**src/rtl/cpu_pkg.sv**
```systemverilog
// Shared CPU package: read-return state encoding and the default
// debug-port starvation limit used by the DRAM arbiter.
package cpu_pkg;

  localparam int unsigned STARVE_LIMIT_DEFAULT = 4;

  typedef enum logic [1:0] {
    RD_NONE = 2'd0,
    RD_C    = 2'd1,
    RD_D    = 2'd2
  } rd_state_e;

endpackage

```
**src/rtl/dram_arbiter.sv**
```systemverilog
// Single-port DRAM arbiter between the CPU MEM stage and the debug/loader port.
// CPU has default priority; a starved debug port is forced through after STARVE_LIMIT denials.
module dram_arbiter
  import cpu_pkg::*;
#(
  parameter int ADDR_W       = 16,
  parameter int STARVE_LIMIT = STARVE_LIMIT_DEFAULT
) (
  input  logic              clk,
  input  logic              rst_n,
  input  logic              c_req,
  input  logic [3:0]        c_we,
  input  logic [ADDR_W-1:0] c_addr,
  input  logic [31:0]       c_wdata,
  output logic              c_gnt,
  output logic              c_stall,
  output logic              c_rvalid,
  output logic [31:0]       c_rdata,
  input  logic              d_req,
  input  logic [3:0]        d_we,
  input  logic [ADDR_W-1:0] d_addr,
  input  logic [31:0]       d_wdata,
  output logic              d_gnt,
  output logic              d_rvalid,
  output logic [31:0]       d_rdata,
  output logic              m_en,
  output logic [3:0]        m_we,
  output logic [ADDR_W-1:0] m_addr,
  output logic [31:0]       m_wdata,
  input  logic [31:0]       m_rdata
);

  localparam int CNT_W = $clog2(STARVE_LIMIT + 1);
  localparam logic [CNT_W-1:0] CNT_MAX = CNT_W'(STARVE_LIMIT);

  rd_state_e         rd_state_q, rd_state_d;
  logic [CNT_W-1:0]  starve_q, starve_d;
  logic [ADDR_W-1:0] addr_q, addr_d;
  logic [31:0]       wdata_q, wdata_d;
  logic              c_gnt_s, d_gnt_s, dbg_force_s;

  // Grant decision; nothing is granted while reset is held
  always_comb begin
    dbg_force_s = d_req && (starve_q == CNT_MAX);
    c_gnt_s     = 1'b0;
    d_gnt_s     = 1'b0;
    if (rst_n) begin
      if (dbg_force_s) begin
        d_gnt_s = 1'b1;
      end else if (c_req) begin
        c_gnt_s = 1'b1;
      end else if (d_req) begin
        d_gnt_s = 1'b1;
      end else begin
        d_gnt_s = 1'b0;
      end
    end else begin
      c_gnt_s = 1'b0;
    end
  end

  // Starvation counter, DRAM port mux and read-return next state
  always_comb begin
    starve_d   = '0;
    m_en       = c_gnt_s | d_gnt_s;
    m_we       = 4'b0000;
    addr_d     = addr_q;
    wdata_d    = wdata_q;
    rd_state_d = RD_NONE;
    if (d_req && !d_gnt_s) begin
      starve_d = (starve_q == CNT_MAX) ? starve_q : starve_q + CNT_W'(1);
    end else begin
      starve_d = '0;
    end
    if (c_gnt_s) begin
      m_we       = c_we;
      addr_d     = c_addr;
      wdata_d    = c_wdata;
      rd_state_d = (c_we == 4'b0000) ? RD_C : RD_NONE;
    end else if (d_gnt_s) begin
      m_we       = d_we;
      addr_d     = d_addr;
      wdata_d    = d_wdata;
      rd_state_d = (d_we == 4'b0000) ? RD_D : RD_NONE;
    end else begin
      rd_state_d = RD_NONE;
    end
    m_addr  = addr_d;
    m_wdata = wdata_d;
  end

  // State register: synchronous active-low reset drops any read in flight
  always_ff @(posedge clk) begin
    if (!rst_n) begin
      rd_state_q <= RD_NONE;
      starve_q   <= '0;
      addr_q     <= '0;
      wdata_q    <= 32'h0000_0000;
    end else begin
      rd_state_q <= rd_state_d;
      starve_q   <= starve_d;
      addr_q     <= addr_d;
      wdata_q    <= wdata_d;
    end
  end

  // Read-return outputs, steered by the port that issued last cycle's read
  always_comb begin
    c_gnt    = c_gnt_s;
    d_gnt    = d_gnt_s;
    c_stall  = rst_n & c_req & ~c_gnt_s;
    c_rvalid = 1'b0;
    d_rvalid = 1'b0;
    c_rdata  = 32'h0000_0000;
    d_rdata  = 32'h0000_0000;
    case (rd_state_q)
      RD_C: begin
        c_rvalid = rst_n;
        c_rdata  = rst_n ? m_rdata : 32'h0000_0000;
      end
      RD_D: begin
        d_rvalid = rst_n;
        d_rdata  = rst_n ? m_rdata : 32'h0000_0000;
      end
      default: begin
        c_rvalid = 1'b0;
        d_rvalid = 1'b0;
      end
    endcase
  end

endmodule

```
**config.mk**
```make
export PLATFORM = asap7
export DESIGN_NAME = dram_arbiter
export DESIGN_NICKNAME = d
export VERILOG_FILES = /design/src/rtl/cpu_pkg.sv /design/src/rtl/dram_arbiter.sv
export SDC_FILE = /design/constraint.sdc
export NUM_CORES = 1
export LEC_CHECK = 0
export ABC_AREA = 1
export BUFFER_PORTS_ARGS = -buffer_cell BUFx2_ASAP7_75t_R
export CAP_MARGIN = 20
export CORE_MARGIN = 1
export CORE_UTILIZATION = 48
export CORNER = TC
export CTS_CLUSTER_DIAMETER = 15
export DETAILED_ROUTE_END_ITERATION = 7
export PLACE_DENSITY = 0.84
export SLEW_MARGIN = 40
export SYNTH_ARGS = -nofsm -noshare
export SYNTH_HDL_FRONTEND = slang
export SYNTH_SLANG_ARGS = --single-unit
```
**constraint.sdc**
```tcl
# times in ps, capacitances in fF
create_clock -name clk -period 300 [get_ports clk]
set_clock_uncertainty 20 [all_clocks]
set_input_delay 60 -clock clk [delete_from_list [all_inputs] [get_ports clk]]
set_output_delay 60 -clock clk [all_outputs]
set_load 5 [all_outputs]
```
==> results.yml <==
timing:
  maxSlewViolCount: 0
  tightest_slew_ps: 89.21
  hold_viol: 0
  max_slew_margin_pct: 72.12
  worst_slack_ps: -98.44
  fin_crit_ps: 398.4
  period_share_pct: 132.8
  finalSetupViolCount: 122
  fmax_ghz: 2.510
  rsz0062_at_grt: "true"
placement:
  gp_congestion: 0.5836
  portBuffers: 261
  place_hpwl_um: 1472
  dpl_cell_area_um2: 94.74
global_route:
  overflow: 0
  grt_pass1_wl_um: 3472
  grt_usage_pct: 15.56
  grt_pass1_vias: 6609
  grt_max_degree: 30
synth:
  ys_seq_elements: 53
  yosysTopAreaCell: "DFFHQNx1"
  syn_inst: 526
  ys_top_cells_by_area: "DFFHQNx1, AOI21x1, NAND2x1, NOR2x2, OAI21x1"
  synth_top_area_share_pct: 24.55
  synth_nets: 666
  ys_seq_area_share_pct: 24.55
  postSynthAreaPerCell_um2: 0.1197
  yosysWarnings: 1
  netlist_area_um2: 62.94
  synth_cell_types: 21
hold_path:
  hold_path_end: "wdata_q[14]"
  holdCritStartpoint: "c_wdata[14]"
  min_path_type: "in2reg"
  hold_depth: 3
critical_path:
  critical_path.startpoint_type: "flop"
  ff2ff_setup_slack_ps: -0.07
  cp.required_ps: 220
  r2r-start: "starve_q[1]"
  cp-startpoint: "starve_q[1]"
  worst_r2r_endpoint: "addr_q[0]"
  critPathKind: "reg2out"
  cp.arrival_ps: 318
  end_kind: "output pin"
  cp_max_fo: 10
  reg2reg_depth: 9
cts:
  clk_latency_ps: 59
  cts_made_buffers: 5
  cts_tree: "done"
  clk_path_buf_depth: 2
  cts.sinks: 53
  cts.clk_slew.worst_paths_ps: 33
  htreeDepth: 2
  root_buffer: "BUFx4"
detailed_routing:
  wl_m3_um: 1496
  wirelength_um: 2697
  drtIter0Drc: 27
  wl_m2_um: 704
  drtAntennaViolNets: 0
  dr_total_vias: 6793
  wl_m4_um: 272
  avgRoutedWirePerCell_um: 2.689
  vias_per_cell: 6.773
  drc: 0
  drt-pass1-iter-count: 4
floorplan:
  die_y_um: 13.45
  core_um2: 129.2
  dieArea_um2: 180.9
  num_io_pins: 262
  fp-row-count: 42
  start_util_pct: 48.71
  dieWidth_um: 13.45
finish:
  multi_input_area_um2: 49.98
  antenna_cells: 0
  seq_area_um2: 15.45
  area.growth.synth_to_final_pct: 88.09
  drive_above_1_share_pct: 70.73
  final_area_um2: 118.4
  nFillCells: 364
  nNetsFinal: 1058
power:
  power_leakage_nw: 157.0
  peakVddDrop_mv: 2.921
  power_density_nw_per_um2: 5707
  p_total_mw: 0.6757
job:
  cap_viol_max_count: 0
status:
  failed_checks: "setup timing"
  status: "complete, but fails checks"
[metrics by stage]
stage | hold WS [ps] | util [%] | TNS (ps) | std cells | setup slack (ps)
floorplan | 52.40 | - | -685.0 | 526 | -13.65
global placement | 51.43 | 73.32 | -1586 | 954 | -35.81
detailed placement | 53.42 | 73.32 | -1739 | 954 | -39.70
CTS | 1.208 | 85.05 | -5859 | 980 | -94.22
global route | 1.251 | 91.63 | -7394 | 1003 | -107.5
finish | 1.724 | 91.63 | -6609 | 1003 | -98.44
[cells in the mapped netlist]
| cell type | number |
|---|---|
| OR4x1 | 2 |
| INVx4 | 2 |
| BUFx12f | 5 |
| NAND2x1 | 99 |
| AND4x1 | 1 |
| BUFx6f | 7 |
| BUFx4f | 2 |
| INVx1 | 55 |
| AND2x2 | 65 |
| DFFHQNx1 | 53 |
| AO21x1 | 3 |
| NOR2x1 | 5 |
| BUFx3 | 5 |
| OR3x1 | 1 |
| AND3x1 | 2 |
| NAND2x2 | 2 |
| AOI21x1 | 97 |
| NOR2x2 | 48 |
| OAI21x1 | 49 |
| AO22x2 | 4 |
| BUFx2 | 19 |
[registers in the layout (all words and copies together) (netlist names)]
| register | count |
|---|---|
| addr_q | 16 |
| starve_q | 3 |
| wdata_q | 32 |
| rd_state_q | 2 |
[routing by layer]
layer	global-route usage [%]	part of all wire, %	vias to the layer above
M1	-	-	2432
M2	26.11	26	3563
M3	35.41	55	584
M4	5.902	10	214
M5	7.981	8.3	0
M6	0	0	0
M7	0	0	-
[cell families (layout without fill, tap and decap cells)]
kind of cell,count (synthesis),after routing,share of synthesized area [%]
AOI/OAI and AO/OA,153,153,28.40
DFF,53,53,24.55
buffers and inverters,95,488,11.07
and+or+nand+nor,225,225,35.97
[cell usage in the layout (no fill, tap or decap), drive strengths merged]
cell type,instances
OR3,1
INV,58
NOR2,53
AO22,4
AOI21,97
AND2,65
OR4,2
AO21,3
AND3,2
NAND2,101
DFFHQN,53
AND4,1
BUF,430
OAI21,49
[cell type report]
type                       instances  share of cell area (%)
clock buffer                       7                  0.6281
clock inverter                     1                 0.09852
inverter                          57                   2.217
multi-input combinational        378                   42.22
sequential                        53                   13.05
tap                               84                   2.069
timing repair buffer             423                   39.72
[repair_timing]
action,CTS,global route
setup endpoints to repair,121,122
cloned,12,3
pin swaps,41,72
hold buffers,0,0
gates resized for setup,374,159
setup buffers,6,20
[worst max-delay path by stage]
stage	depth (start not counted)	to
after floorplan	6	m_we[0]
after global placement	8	m_addr[14]
after detailed placement	8	m_wdata[12]
after CTS	8	m_addr[9]
after global routing	9	m_wdata[8]
final	9	m_wdata[8]
[power breakdown]
part	switching, mW	total, mW	leakage (nW)	internal [mW]
clock	0.0729	0.118	1.02	0.0451
sequential	0.00616	0.229	11.8	0.222
combinational	0.175	0.329	144	0.154
[critical path, stage by stage (launching register included)]
cell	delay [ps]
DFFHQNx1	66
NAND2x2	24
NOR2x1	13
AO21x2	39
INVx5	14
BUFx6f	21
BUFx16f	24
NAND2x2	14
NAND2x2	14
BUFx6f	22
(Power assumes the default switching activity.)
